<file path="src/rtl/stream_decoder_core.sv">
// stream_decoder_core: recovers one signed WR-bit value per channel from a
// half-period square-wave pulse stream, one vector per 2^WR accepted beats.
// The decoded value is the window index of the circular falling edge.
//
// Handshakes: a transfer on either side happens on a rising clock edge where
// valid and ready are both high; valid, once raised, holds with stable data
// until that transfer; ready may depend combinationally on the consumer's
// ready only on the final-beat stall condition.
module stream_decoder_core #(
    parameter int NI = 1,
    parameter int NO = 1,
    parameter int WR = 8
) (
    input  logic               iCLK,
    input  logic               iRST,
    input  logic               iValid_AS,
    output logic               oReady_AS,
    input  logic [NI+NO-1:0]   iData_AS,
    output logic               oValid_BS,
    input  logic               iReady_BS,
    output logic [(NI+NO)*WR-1:0] oData_BS
);

    localparam int N = NI + NO;
    localparam logic [WR-1:0] MINUS_ONE = {1'b1, {(WR-1){1'b0}}};
    localparam logic [WR-1:0] PLUS_ONE  = {1'b0, {(WR-1){1'b1}}};

    typedef enum logic {IDLE, RUN} state_t;

    state_t                state;
    state_t                state_next;
    logic [WR-1:0]         rcnt;
    logic [N-1:0]          first;
    logic [N-1:0]          prev;
    logic [N-1:0]          hit;
    logic [N-1:0][WR-1:0]  cap;
    logic [N*WR-1:0]       result;
    logic [N*WR-1:0]       data_q;
    logic                  valid_q;
    logic                  beat;
    logic                  last;
    logic                  at_start;
    logic                  load;

    assign last      = (rcnt == PLUS_ONE);
    assign at_start  = (rcnt == MINUS_ONE);
    // Only the final beat stalls, and only if it would overwrite a result
    // the consumer has not yet taken.
    assign oReady_AS = (state == RUN) && !(last && valid_q && !iReady_BS);
    assign beat      = iValid_AS && oReady_AS;
    assign load      = beat && last;
    assign oValid_BS = valid_q;
    assign oData_BS  = data_q;

    // State register: IDLE for exactly one cycle after reset.
    always_ff @(posedge iCLK) begin
        if (iRST) state <= IDLE;
        else      state <= state_next;
    end

    // Next state: IDLE always moves to RUN.
    always_comb begin
        state_next = state;
        case (state)
            IDLE:    state_next = RUN;
            RUN:     state_next = RUN;
            default: state_next = IDLE;
        endcase
    end

    // Final-beat result: this beat's edge, then latest in-window edge,
    // then the wrap edge at -H, otherwise 0 for a constant stream.
    always_comb begin
        result = '0;
        for (int k = 0; k < N; k++) begin
            if (prev[k] && !iData_AS[k])
                result[k*WR +: WR] = rcnt;
            else if (hit[k])
                result[k*WR +: WR] = cap[k];
            else if (iData_AS[k] && !first[k])
                result[k*WR +: WR] = MINUS_ONE;
            else
                result[k*WR +: WR] = '0;
        end
    end

    // Phase counter and per-channel edge tracking; advances on beats only.
    always_ff @(posedge iCLK) begin
        if (iRST) begin
            rcnt  <= MINUS_ONE;
            first <= '0;
            prev  <= '0;
            hit   <= '0;
            cap   <= '0;
        end else if (beat) begin
            rcnt <= rcnt + 1'b1;
            for (int k = 0; k < N; k++) begin
                prev[k] <= iData_AS[k];
                if (at_start) begin
                    first[k] <= iData_AS[k];
                end else if (last) begin
                    hit[k] <= 1'b0;
                    cap[k] <= '0;
                end else if (prev[k] && !iData_AS[k]) begin
                    hit[k] <= 1'b1;
                    cap[k] <= rcnt;
                end
            end
        end
    end

    // Output register: load on the final beat, drop valid once accepted.
    always_ff @(posedge iCLK) begin
        if (iRST) begin
            valid_q <= 1'b0;
            data_q  <= '0;
        end else if (load) begin
            valid_q <= 1'b1;
            data_q  <= result;
        end else if (iReady_BS) begin
            valid_q <= 1'b0;
        end
    end

endmodule

</file>
<file path="config.mk">
export PLATFORM = asap7
export DESIGN_NAME = stream_decoder_core
export DESIGN_NICKNAME = d
export VERILOG_FILES = /design/src/rtl/stream_decoder_core.sv
export SDC_FILE = /design/constraint.sdc
export NUM_CORES = 1
export LEC_CHECK = 0
export ABC_AREA = 1
export BUFFER_PORTS_ARGS = -buffer_cell BUFx2_ASAP7_75t_R
export CORE_ASPECT_RATIO = 0.9
export CORE_MARGIN = 1.2
export CORE_UTILIZATION = 25
export CORNER = TC
export CTS_CLUSTER_DIAMETER = 15
export CTS_CLUSTER_SIZE = 25
export DETAILED_ROUTE_END_ITERATION = 16
export HOLD_SLACK_MARGIN = 12.0
export PLACE_DENSITY = 0.49
export SYNTH_ARGS = -nofsm -noshare
export SYNTH_HDL_FRONTEND = slang
export SYNTH_SLANG_ARGS = --single-unit
</file>
<file path="constraint.sdc">
# times in ps, capacitances in fF
create_clock -name iCLK -period 520 [get_ports iCLK]
set_input_delay 78 -clock iCLK [delete_from_list [all_inputs] [get_ports iCLK]]
set_output_delay 78 -clock iCLK [all_outputs]
set_load 2 [all_outputs]
</file>
# Yosys cells after proc, flatten, opt, wreduce, memory -nomap -nowiden
# Cells that the tools add are included.
# op_classes
reduce_logical	21
add_sub_neg	1
n_bitwise	1
n_eq_ne	2
muxes	17
# ops
op	n
two-way mux 8 bit	10
logical AND 1 bit	9
adder 8 x 1 -> 8 bit, second input constant	1
== test 8 x 7 -> 1 bit, second input constant	1
== test 8 bit, second input constant	1
two-way mux 1 bit	7
zero test 1 bit	6
AND reduction 3 bit	2
nonzero test 2 bit	3
AND reduction 2 bit	1
inverter 1 bit	1
# totals
input_bits	6
output_inout_bits	18
reg_bits	48
wordCells	52

# Depth between registers and ports, before layout
# Gate-level depths: netlist of the first run.
# logic_depth
word_depth	8
mapped_depth	10
depth_no_buf	9

# Worst setup path after synthesis of the first run
# Ideal clock, no wire load.
# synth_path
kind	reg2reg
from	register rcnt[5]
to	register cap[0] (netlist name)
stages_incl_launch_ff	10
period_less_slack_ps	317.5
arrival_ps	296.0
n_path_buf	1
setup_ps	21.5
setup_slack_ps	202.5
required_time_ps	498.5
path_cell_list	DFFHQNx1 -> NOR2x2 -> INVx1 -> NOR2x1 -> NAND2x1 -> OAI21x1 -> NOR3x1 -> BUFx3 -> NAND3x1 -> AOI21x1
# synth_via
elab_chain_cells	7
word_cells_on_any_way	11
classes_between	eq/ne: 2; mux: 1; bitwise: 1; reduce/logical: 7
# synth_lines
element	line_no	source
from (decl)	32	logic [WR-1:0] rcnt;
from (signal assigned)	96	rcnt <= rcnt + 1'b1;
== test 8 x 7 -> 1 bit	45	assign last = (rcnt == PLUS_ONE);
logical AND 1 bit (2 in a row)	49	assign oReady_AS = (state == RUN) && !(last && valid_q && !iReady_BS);
zero test 1 bit	49	
logical AND 1 bit	49	
logical AND 1 bit	50	assign beat = iValid_AS && oReady_AS;
AND reduction 3 bit (no line)	-	
to (signal, indexed assignment)	106	cap[k] <= rcnt;
to (decl)	36	logic [N-1:0][WR-1:0] cap;
# Several ways; a longest one is shown, not always the timed one.
# A chain may end at the register's enable or synchronous reset.

# Final worst setup path of the first run
# layout_path
from	register rcnt[1]
to	output oReady_AS
# layout_via
elab_chain_cells	5
# layout_lines
element	line_no	source
== test 8 x 7 -> 1 bit	45	
logical AND 1 bit (2 in a row)	49	
zero test 1 bit	49	
logical AND 1 bit	49	
to (decl)	17	output logic oReady_AS,
# No other way between the ends.

==> impl_summary.log, run 1 <==
[metrics] largest cells by area after synthesis: DFFHQNx1 35%, AOI21x1 11%, AO21x1 8.8%
[metrics] DPL Wire Length: around 620 um
[metrics] Cell variety after synth: 22
[metrics] flip-flop and latch area: 14.0 um2
[metrics] Pins Over Slew Limit: 0
[metrics] Worst VDD drop: 1.22 mV
[metrics] Synth Net Count: between 300 and 400
[metrics] signal arrival time at the worst endpoint: roughly 340 ps
[metrics] via count of the first global-routing pass: 2455
[metrics] fin util: between 20% and 30%
[metrics] total of endpoints with negative setup slack in the final report: 0
[metrics] element type at the critical path end: output port
[metrics] Critical Path Source Type: register
[metrics] Highest Clock Rate: 2.41 GHz
[metrics] status: finished, final reports clean
[metrics] worst clock skew: between 4 and 5 ps
[metrics] insertion delay of the later-clocked pin in the worst-skew pair: 59 ps
[metrics] startpoint of the worst hold path: iData_AS[0]
[metrics] setup ws final: 106 ps
[metrics] total number of H-tree levels: 2
[metrics] width of the die: about 16 um
[metrics] Power Density: 4330 mW/mm2
[metrics] max-capacitance violation count: 0
[metrics] Worst Reg2Reg Path Length in Cells: 8
[metrics] 1st-iter DRT viols: 61
[metrics] post-detailed-route count of antenna-violating nets: 0
[metrics] GRT overflow: 0
[metrics] maximum root-to-sink buffer count: 2
[metrics] cell area after synthesis: between 30 and 40 um2
[metrics] number of filler cells placed in the layout: 725
[metrics] share of cells above drive strength 1: between 15 and 20%
[metrics] number of warnings reported in the yosys synthesis log: 1
[metrics] kind of critical path: reg -> out
[metrics] count of inserted antenna diode cells: 0
[metrics] total count of hold-check failures in the final report: 0
[metrics] fraction of post-synthesis cell area in the top cell type by area: 35.2%
[metrics] global-route usage over all layers: 4.56%
[metrics] cts repair resizes: 0
[metrics] residual DRC count: 0
[metrics] number of post-CTS setup repair buffers: 0
[metrics] area enclosed by the die boundary: 226 um2
[metrics] post-place setup slack: ~140 ps
[metrics] Avg WL per Cell: 1.86 um
[metrics] detailed-router iteration count before antenna repair: 4
[metrics] clock-pin slew of the registers on the worst-case setup and hold paths: 29 ps
[metrics] ratio of final minimum period to clock period: about four fifths
[metrics] layout overhead on the synthesized area: 10.6%
[metrics] final net count: 354
[metrics] sequential area share after synthesis: 35.2%
[metrics] Crit Reg-Reg Startpoint: rcnt[1]
[metrics] required time at the worst-slack endpoint: around 440 ps
[metrics] number of storage elements in the synthesis netlist: 48
[metrics] post-layout minimum cycle time: 414 ps
[metrics] total clock sinks: between 40 and 50
[metrics] vias per inst: between 6 and 7
[metrics] count of hold-fix buffers inserted at cts: 0
[metrics] core footprint: 154 um2
[metrics] standard-cell row count: 43
[metrics] Die H: around 14 um
[metrics] Mapped Cells: 326
[metrics] worst-path fanout max: 27
[metrics] worst slew margin relative to its limit: a little under a third
[metrics] weighted congestion at the end of routability-driven global placement: 0.558
[metrics] starting utilization of the core area: approximately 26%
[metrics] top cell type by total area after synthesis: DFFHQNx1
[metrics] Syn Area/Cell: 0.122 um2
[metrics] number of top-level pins: 24
[metrics] setup repair after global routing missed its margin: false
[metrics] area occupied by multi-input gates: 22.4 um2
[metrics] pin count of the biggest net entering global routing: 28
[metrics] via total after detailed routing: 2643
[metrics] r2r setup slk: 140 ps
[metrics] buffer cell driving the clock tree root: BUFx4
[metrics] leak pwr: 37.2 nW
[metrics] total CTS buffers: 5
[metrics] Total Wirelength: just over 800 um
[metrics] Endpoint, Worst Hold: prev[0]
[metrics] TritonCTS clock tree: done
[metrics] worst min-delay path class: in -> reg
[metrics] count of input and output buffers: 23
[metrics] hold-critical path depth: 3
[metrics] worst-margin pin slew: ~220 ps
[metrics] Post-Route Setup TNS: 0 ps
[metrics] wire length of the first global-routing pass: 1.30 mm
[metrics] reg-to-reg endpoint: oData_BS[14]
==> cell usage in the layout, fill, tap and decap left out, drive strengths merged <==
| cell type | count |
|---|---|
| AND2 | 13 |
| INV | 57 |
| NOR3 | 2 |
| OAI21 | 22 |
| OR3 | 1 |
| NAND2 | 26 |
| AND4 | 1 |
| AND3 | 18 |
| AO21 | 40 |
| BUF | 32 |
| DFFHQN | 48 |
| OA21 | 5 |
| NAND3 | 18 |
| NOR2 | 29 |
| AOI21 | 37 |
==> cells in the mapped netlist <==
cell type and number:
AND2x2 13, AND3x1 18, AND4x1 1, AO21x1 40, AOI21x1 37, BUFx12f 1
BUFx2 8, BUFx3 2, DFFHQNx1 48, INVx1 53, INVx2 1, INVx3 1
NAND2x1 24, NAND2x2 2, NAND3x1 17, NAND3x2 1, NOR2x1 24, NOR2x2 5
NOR3x1 2, OA21x2 5, OAI21x1 22, OR3x1 1
==> worst max-delay path by stage <==
| stage | start | endpoint | cells after the start |
|---|---|---|---|
| after global routing | rcnt[5] | oReady_AS | 5 |
| after global placement | rcnt[1] | oValid_BS | 7 |
| after detailed placement | rcnt[5] | oValid_BS | 7 |
| after CTS | rcnt[5] | oReady_AS | 5 |
| after floorplan | rcnt[5] | cap[0] | 9 |
| final | rcnt[1] | oReady_AS | 5 |
==> metrics by stage <==
step	hold slack [ps]	cell area [um2]	total power [W]	cells
final	45.7	44.0	0.000191	435
after global routing	43.3	44.0	0.000196	435
after CTS	43.8	44.0	0.000193	435
after detailed placement	63.7	43.2	0.000135	427
after global placement	63.3	43.2	0.000135	427
after floorplan	61.9	39.8	0.000132	326
==> report_power, final <==
group	internal, W	leakage (nW)	switching [W]
combinational	0.00000567	25.8	0.0000134
sequential	0.000110	10.5	0.00000116
clock	0.0000231	0.938	0.0000376
==> logic make-up (layout without fill, tap and decap cells) <==
kind of cell / Yosys count / after routing / synth area share, %
DFF: 48 / 48 / 35.2
AOI/OAI and AO/OA: 104 / 104 / 27.4
and+or+nand+nor: 108 / 108 / 28.8
buffers and inverters: 66 / 89 / 8.71
==> sequential cells by signal, summed over array words and instances, names as in the netlist <==
signal     cells
cap           16
first          2
hit            2
oData_BS      16
oValid_BS      1
prev           2
rcnt           8
state          1
==> worst max-delay path, stage by stage (launching register included) <==
cell	delay [ps]
DFFHQNx1	83
NOR2x2	30
NAND2x2	24
NOR2x2	51
AOI21x1	52
BUFx2	35
==> cell type report <==
cell class | instances | area share, %
multi-input cells | 212 | 50.7
flip-flops and latches | 48 | 31.8
well taps | 86 | 5.69
inverters | 55 | 5.56
repair buffers | 26 | 4.40
clock buffers | 6 | 1.42
clock inverters | 2 | 0.397
==> routing by layer <==
| metal | up-vias | routed length, um | GRT usage (%) |
|---|---|---|---|
| M1 | 1099 | - | - |
| M2 | 1431 | 381 | 11.8 |
| M3 | 97 | 362 | 8.13 |
| M4 | 16 | 51 | 1.47 |
| M5 | 0 | 12 | 0.863 |
| M6 | 0 | 0 | 0 |
| M7 | - | 0 | 0 |
Power figures use the tool's default switching activity.
==> inputs of run 2 (changes only) <==
--- a/config.mk
+++ b/config.mk
@@ -5,7 +5,7 @@
 export SDC_FILE = /design/constraint.sdc
 export NUM_CORES = 1
 export LEC_CHECK = 0
-export ABC_AREA = 1
+export ABC_AREA = 0
 export BUFFER_PORTS_ARGS = -buffer_cell BUFx2_ASAP7_75t_R
 export CORE_ASPECT_RATIO = 0.9
 export CORE_MARGIN = 1.2
@@ -15,7 +15,7 @@
 export CTS_CLUSTER_SIZE = 25
 export DETAILED_ROUTE_END_ITERATION = 16
 export HOLD_SLACK_MARGIN = 12.0
-export PLACE_DENSITY = 0.49
+export PLACE_DENSITY = 0.51
 export SYNTH_ARGS = -nofsm -noshare
 export SYNTH_HDL_FRONTEND = slang
 export SYNTH_SLANG_ARGS = --single-unit
==> constraint.sdc (replaced) <==
# times in ps, capacitances in fF
create_clock -name iCLK -period 375 [get_ports iCLK]
set_input_delay 56.25 -clock iCLK [delete_from_list [all_inputs] [get_ports iCLK]]
set_output_delay 56.25 -clock iCLK [all_outputs]
set_load 2 [all_outputs]
==> run 2 against run 1 <==
Against the previous run:
- design area down 13%
- clock power rose by 38%
- total power is 34% higher
- utilization up 0.16 points
- critical path type unchanged
- final cell count shrank 17%
- worst setup slack worse by 86 ps
- critical endpoint unchanged
- clock skew shrank 0.31 ps
==> impl_summary.log, run 2 <==
[metrics] total clock sinks: 48 (unchanged)
[metrics] total of endpoints with negative setup slack in the final report: 0 (unchanged)
[metrics] number of storage elements in the synthesis netlist: 48 (unchanged)
[metrics] 1st-iter DRT viols: 59 (-3.3%)
[metrics] M2 track utilization from global routing: 10.4% (-1.4 points)
[metrics] most frequently used cell type in the post-synthesis netlist: DFFHQNx1
[metrics] residual DRC count: 0 (unchanged)
[metrics] Final Instance Area: 38.3 um2 (-13%)
[metrics] worst slew margin relative to its limit: 50.9% (+20 points)
[metrics] Power Density: 6680 mW/mm2 (+54%)
[metrics] GRT overflow: 0 (unchanged)
[metrics] total CTS buffers: 5 (unchanged)
[metrics] cell area after synthesis: 34.4 um2 (-14%)
[metrics] worst-path fanout max: 7 (-74%)
[metrics] required time at the worst-slack endpoint: 319 ps (-123 ps)
[metrics] insertion delay of the later-clocked pin in the worst-skew pair: 58 ps (about the same)
[metrics] total count of hold-check failures in the final report: 0 (unchanged)
[metrics] post-place setup slack: 36.1 ps (-99.5 ps)
[metrics] setup ws final: 20.0 ps (-85.8 ps)
[metrics] placement-stage cell area: 37.5 um2 (-13%)
[metrics] Pins Over Slew Limit: 0 (unchanged)
[metrics] core footprint: 133 um2 (-13%)
[metrics] Global Route M4 Usage: 1.61% (+0.14 points)
[metrics] Critical Path Source Type: register
[metrics] commonest non-fill, non-tap cell in the layout: DFFHQNx1
[metrics] via count of the first global-routing pass: 2071 (-16%)
[metrics] reg-to-reg endpoint: oData_BS[8]
[metrics] buffer cell driving the clock tree root: BUFx4
[metrics] number of warnings reported in the yosys synthesis log: 1 (unchanged)
[metrics] setup repair after global routing missed its margin: false
[metrics] signal arrival time at the worst endpoint: 299 ps (-37 ps)
[metrics] width of the die: 14.8 um (-6.0%)
[metrics] Endpoint, Worst Hold: oValid_BS
[metrics] clock-pin slew of the registers on the worst-case setup and hold paths: 28 ps (about the same)
[metrics] final net count: 286 (-19%)
[metrics] cts repair resizes: 0 (unchanged)
[metrics] standard-cell row count: 40 (-7.0%)
[metrics] hold-critical path depth: 3 (unchanged)
[metrics] sequential area share after synthesis: 40.7% (+5.6 points)
[metrics] share of cells above drive strength 1: 34.5% (+17 points)
[metrics] largest cells by area after synthesis: DFFHQNx1 41%, OA211x2 7.8%, AOI211x1 7.1%
[metrics] pin count of the biggest net entering global routing: 31 (+11%)
[metrics] top cell type by total area after synthesis: DFFHQNx1
[metrics] most used cells in the layout excluding fill and tap cells: 48 x DFFHQNx1, 31 x INVx1, 23 x OA211x2, 23 x BUFx2, 21 x NOR2x1
[metrics] Worst Reg2Reg Path Length in Cells: 5 (-3)
[metrics] overall power consumption: 0.000256 W (+34%)
[metrics] element type at the critical path end: output port
[metrics] count of input and output buffers: 23 (unchanged)
[metrics] ratio of final minimum period to clock period: 94.7%
[metrics] wire length of the first global-routing pass: 1.09 mm (-16%)
[metrics] Async SR Flop Fraction: 0% (unchanged)
[metrics] DPL Wire Length: 510 um (-18%)
[metrics] Cell variety after synth: 27 (+23%)
[metrics] worst-margin pin slew: 157 ps (-65.2 ps)
[metrics] Synth Net Count: 264 (-20%)
[metrics] count of inserted antenna diode cells: 0 (unchanged)
[metrics] Mapped Cells: 258 (-21%)
[metrics] starting utilization of the core area: 25.8% (-0.079 points)
[metrics] Die H: 13.5 um (-5.9%)
[metrics] leak pwr: 35.0 nW (-6.0%)
[metrics] Highest Clock Rate: approximately 2.8 GHz
[metrics] kind of critical path: reg -> out
[metrics] post-route worst hold slack: 28.7 ps (-17.0 ps)
[metrics] maximum root-to-sink buffer count: 2 (unchanged)
[metrics] fraction of post-synthesis cell area in the top cell type by area: 40.7% (+5.6 points)
[metrics] Syn Area/Cell: 0.133 um2 (+9.1%)
[metrics] TritonCTS clock tree: done
[metrics] commonest cells in the netlist: 48 x DFFHQNx1, 31 x INVx1, 23 x OA211x2
[metrics] Post-Route Setup TNS: 0 ps (unchanged)
[metrics] post-layout minimum cycle time: around 350 ps
[metrics] max-capacitance violation count: 0 (unchanged)
[metrics] global-route usage over all layers: 4.31% (-0.25 points)
[metrics] post-detailed-route count of antenna-violating nets: 0 (unchanged)
[metrics] detailed-router iteration count before antenna repair: 4 (unchanged)
[metrics] total number of H-tree levels: 2 (unchanged)
[metrics] Crit Reg-Reg Startpoint: rcnt[6]
[metrics] weighted congestion at the end of routability-driven global placement: 0.565 (+1.3%)
[metrics] layout overhead on the synthesized area: 11.6%
[metrics] worst min-delay path class: in -> reg
[metrics] status: finished, final reports clean
[metrics] Worst VDD drop: 1.75 mV (+44%)
[metrics] count of hold-fix buffers inserted at cts: 0 (unchanged)
[metrics] vias per inst: 6.49 (+6.8%)
[metrics] via total after detailed routing: 2343 (-11%)
[metrics] number of top-level pins: 24 (unchanged)
[metrics] most frequently used flop master after synthesis: DFFHQNx1
[metrics] worst clock skew: 3.72 ps (-0.312 ps)
[metrics] number of post-CTS setup repair buffers: 0 (unchanged)
[metrics] startpoint of the worst hold path: iReady_BS
[metrics] Avg WL per Cell: 1.95 um (+5.0%)
[metrics] GRT Max-Usage Layer: M2
[metrics] area enclosed by the die boundary: 200 um2 (-12%)
[metrics] M3 demand-to-capacity share in global routing: 8.21% (+0.081 points)
[metrics] r2r setup slk: 27 ps (-113 ps)
[metrics] Total Wirelength: 704 um (-13%)
-- run 2: cell types whose count changed after synthesis, moves of 14 or more --
cell      change
OAI21x1      -22
AOI211x1     +14
OR3x1        +15
INVx1        -22
OA211x2      +23
NAND3x1      -16
AOI21x1      -34
AO21x1       -31
NAND2x1      -17
-- run 2: logic make-up (layout without fill, tap and decap cells) --
family                    count (synthesis)  after routing  share of synthesized area (%)
xor gates and xnor gates                  4              4                           1.87
DFF                                      48             48                           40.7
and+or+nand+nor                          94             94                           25.9
buffers and inverters                    47             70                           8.44
AOI/OAI and AO/OA                        65             65                           23.1
-- run 2: final cells by class --
cell class                 count  area (um2)
fill                         603        94.6
sequential                    48        14.0
tap                           80        2.33
inverter                      31        1.36
multi-input combinational    163        17.5
clock inverter                 1      0.0729
clock buffer                   7       0.744
timing repair buffer          31        2.38
-- run 2: worst max-delay path by stage --
stage               startpoint           to  slack (ps)  cells past startpoint
floorplan              rcnt[3]      cap[15]          61                      7
global placement       rcnt[6]  oData_BS[8]          38                      5
detailed placement     rcnt[6]  oData_BS[9]          36                      5
CTS                    rcnt[1]    oReady_AS          19                      5
global route           rcnt[1]    oReady_AS          12                      5
finish                 rcnt[1]    oReady_AS          20                      5
-- run 2: where the power goes --
part           total [W]  switching, W  internal [W]
Sequential      0.000154    0.00000143      0.000152
Clock          0.0000837     0.0000486     0.0000351
Combinational  0.0000188     0.0000119    0.00000689
Total           0.000256     0.0000620      0.000194
-- run 2: routing by layer --
metal / up-vias / wire (um)
M7: - / 0
M6: 0 / 0
M5: 0 / 13
M4: 18 / 49
M3: 99 / 323
M2: 1286 / 318
M1: 940 / -
-- run 2: stage by stage --
step	cells	util [%]
CTS	361	28.8
finish	361	28.8
floorplan	258	-
global route	361	28.8
detailed placement	353	28.2
global placement	353	28.2
-- run 2: critical path, cell delays in order, from the launching register on --
cell      delay, ps
DFFHQNx1         73
OR4x1            47
OR5x1            51
BUFx3            27
AND2x2           22
BUFx2            21
==> inputs of run 3 (changes only) <==
--- a/config.mk
+++ b/config.mk
@@ -7,6 +7,8 @@
 export LEC_CHECK = 0
 export ABC_AREA = 0
 export BUFFER_PORTS_ARGS = -buffer_cell BUFx2_ASAP7_75t_R
+export CELL_PAD_IN_SITES_DETAIL_PLACEMENT = 1
+export CELL_PAD_IN_SITES_GLOBAL_PLACEMENT = 1
 export CORE_ASPECT_RATIO = 0.9
 export CORE_MARGIN = 1.2
 export CORE_UTILIZATION = 25
@@ -15,7 +17,7 @@
 export CTS_CLUSTER_SIZE = 25
 export DETAILED_ROUTE_END_ITERATION = 16
 export HOLD_SLACK_MARGIN = 12.0
-export PLACE_DENSITY = 0.51
+export PLACE_DENSITY = 0.58
 export SYNTH_ARGS = -nofsm -noshare
 export SYNTH_HDL_FRONTEND = slang
 export SYNTH_SLANG_ARGS = --single-unit
==> run 3 against run 2 <==
Against the previous run:
- clock-buffer cell count down 1
- critical path depth unchanged
- total power up 0.21%
- sequential share of layout area decreased by 0.069 points
- maximum frequency rose by 2.4%
- combinational power barely moved
- largest power group unchanged
==> impl_summary.log, run 3 (synthesis results as in run 2) <==
[metrics] total number of H-tree levels: 2 (unchanged)
[metrics] share of cells above drive strength 1: 34.8% (+0.23 points)
[metrics] number of top-level pins: 24 (unchanged)
[metrics] kind of critical path: reg -> out
[metrics] post-layout minimum cycle time: 347 ps (-8.29 ps)
[metrics] vias per inst: 6.45 (-0.66%)
[metrics] worst-margin pin slew: 157 ps (+0.0713 ps)
[metrics] routed length on M2: 344 um (+8.2%)
[metrics] routed wire length on M3: 323 um (unchanged)
[metrics] Post-Route Setup TNS: 0 ps (unchanged)
[metrics] Die H: 13.5 um (unchanged)
[metrics] Worst VDD drop: 1.31 mV (-25%)
[metrics] Highest Clock Rate: 2.88 GHz (+2.4%)
[metrics] maximum root-to-sink buffer count: 2 (unchanged)
[metrics] total count of hold-check failures in the final report: 0 (unchanged)
[metrics] post-detailed-route count of antenna-violating nets: 0 (unchanged)
[metrics] via total after detailed routing: 2334 (-0.38%)
[metrics] total CTS buffers: 5 (unchanged)
[metrics] global-route usage over all layers: 4.60% (+0.29 points)
[metrics] worst-path fanout max: 7 (unchanged)
[metrics] total of endpoints with negative setup slack in the final report: 0 (unchanged)
[metrics] Avg WL per Cell: 2.02 um (+3.7%)
[metrics] count of hold-fix buffers inserted at cts: 0 (unchanged)
[metrics] final net count: 287 (+0.35%)
[metrics] signal arrival time at the worst endpoint: 290 ps (-8 ps)
[metrics] layout overhead on the synthesized area: 11.8%
[metrics] leak pwr: 35.2 nW (+0.52%)
[metrics] starting utilization of the core area: 25.8% (unchanged)
[metrics] setup repair after global routing missed its margin: false
[metrics] count of buffering cells on the critical path with inverters included: 2 (unchanged)
[metrics] number of filler cells placed in the layout: 715 (+19%)
[metrics] standard-cell row count: 40 (unchanged)
[metrics] weighted congestion at the end of routability-driven global placement: 0.548 (-3.0%)
[metrics] element type at the critical path end: output port
[metrics] Total Wirelength: 732 um (+4.0%)
[metrics] area enclosed by the die boundary: 200 um2 (unchanged)
[metrics] slowest cell on the critical path: DFFHQNx1
[metrics] Routed M4 length: 47 um (-4.1%)
[metrics] max-capacitance violation count: 0 (unchanged)
[metrics] pin count of the biggest net entering global routing: 31 (unchanged)
[metrics] residual DRC count: 0 (unchanged)
[metrics] required time at the worst-slack endpoint: 319 ps (about the same)
[metrics] 1st-iter DRT viols: 61 (+3.4%)
[metrics] count of input and output buffers: 23 (unchanged)
[metrics] DPL Wire Length: 542 um (+6.3%)
[metrics] count of inserted antenna diode cells: 0 (unchanged)
[metrics] TritonCTS clock tree: done
[metrics] cts repair resizes: 0 (unchanged)
[metrics] ratio of final minimum period to clock period: 92.4% (-2.2 points)
[metrics] GRT overflow: 0 (unchanged)
[metrics] commonest non-fill, non-tap cell in the layout: DFFHQNx1
[metrics] chain of cells forming the critical path: OR2x2 -> OR5x1 -> BUFx3 -> AND2x2 -> BUFx2
[metrics] status: finished, final reports clean
[metrics] Critical Path Source Type: register
[metrics] buffer cell driving the clock tree root: BUFx4
[metrics] post-route worst hold slack: 30.8 ps (+2.15 ps)
[metrics] insertion delay of the later-clocked pin in the worst-skew pair: 59 ps (about the same)
[metrics] cell family with most CP delay: simple AND/OR/NAND/NOR gates
[metrics] total clock sinks: 48 (unchanged)
[metrics] worst slew margin relative to its limit: 50.9% (about the same)
[metrics] width of the die: 14.8 um (unchanged)
[metrics] worst min-delay path class: in -> reg
[metrics] via count of the first global-routing pass: 2130 (+2.8%)
[metrics] worst clock skew: 3.95 ps (+0.229 ps)
[metrics] number of post-CTS setup repair buffers: 0 (unchanged)
[metrics] most used cells in the layout excluding fill and tap cells: 48 x DFFHQNx1, 31 x INVx1, 23 x OA211x2, 23 x BUFx2, 21 x NOR2x1
[metrics] wire length of the first global-routing pass: 1.15 mm (+5.3%)
[metrics] Pins Over Slew Limit: 0 (unchanged)
[metrics] core footprint: 133 um2 (unchanged)
[metrics] clock-pin slew of the registers on the worst-case setup and hold paths: 27 ps (about the same)
[metrics] detailed-router iteration count before antenna repair: 4 (unchanged)
[metrics] Power Density: 6680 mW/mm2 (about the same)
[metrics] Crit path largest cell delay: 77 ps (+3 ps)
[run 3: metal layers]
metal / global-route usage [%] / part of all wire [%]
M2: 11.5 / 47
M3: 8.36 / 44
M4: 1.29 / 6.4
M5: 1.32 / 2.3
M6: 0 / 0
M7: 0 / 0
[run 3: power by group]
part           leakage (nW)  internal, W  switching (W)
clock                 0.938    0.0000320      0.0000522
combinational          23.7   0.00000703      0.0000120
sequential             10.5     0.000152     0.00000127
total                  35.2     0.000191      0.0000655
[run 3: worst paths after layout]
check / from / to / slack [ps] / cells after the start
worst max-delay path: rcnt[5] / oReady_AS / 28 / 5
worst min-delay path: iReady_BS / oValid_BS / 31 / 3
worst max register to register: rcnt[5] / oData_BS[8] / 56 / 5
worst min register to register: oData_BS[9] / oData_BS[9] / 57 / 1
[run 3: area by class of cell]
class / count / area, um2 / share of cell area, %
multi-input combinational: 163 / 17.5 / 45.5
sequential: 48 / 14.0 / 36.4
timing repair buffer: 32 / 2.46 / 6.41
tap: 80 / 2.33 / 6.07
inverter: 31 / 1.36 / 3.53
clock buffer: 6 / 0.627 / 1.63
clock inverter: 2 / 0.175 / 0.455
[run 3: worst register-to-register path: stages, from the launching register on]
cell      delay (ps)
DFFHQNx1          78
OR2x2             34
OR4x1             47
NOR2x1            63
OA211x2           68
AOI211x1          15
[run 3: stage by stage]
stage / utilization [%] / cells / power (W) / instance area [um2] / worst slack, ps
2_1_floorplan: - / 258 / 0.000176 / 34.4 / 61.1
3_3_place_gp: 28.3 / 354 / 0.000179 / 37.6 / 64.3
3_5_place_dp: 28.3 / 354 / 0.000179 / 37.6 / 60.0
4_1_cts: 28.9 / 362 / 0.000259 / 38.4 / 27.4
5_1_grt: 28.9 / 362 / 0.000264 / 38.4 / 19.8
6_report: 28.9 / 362 / 0.000257 / 38.4 / 28.3
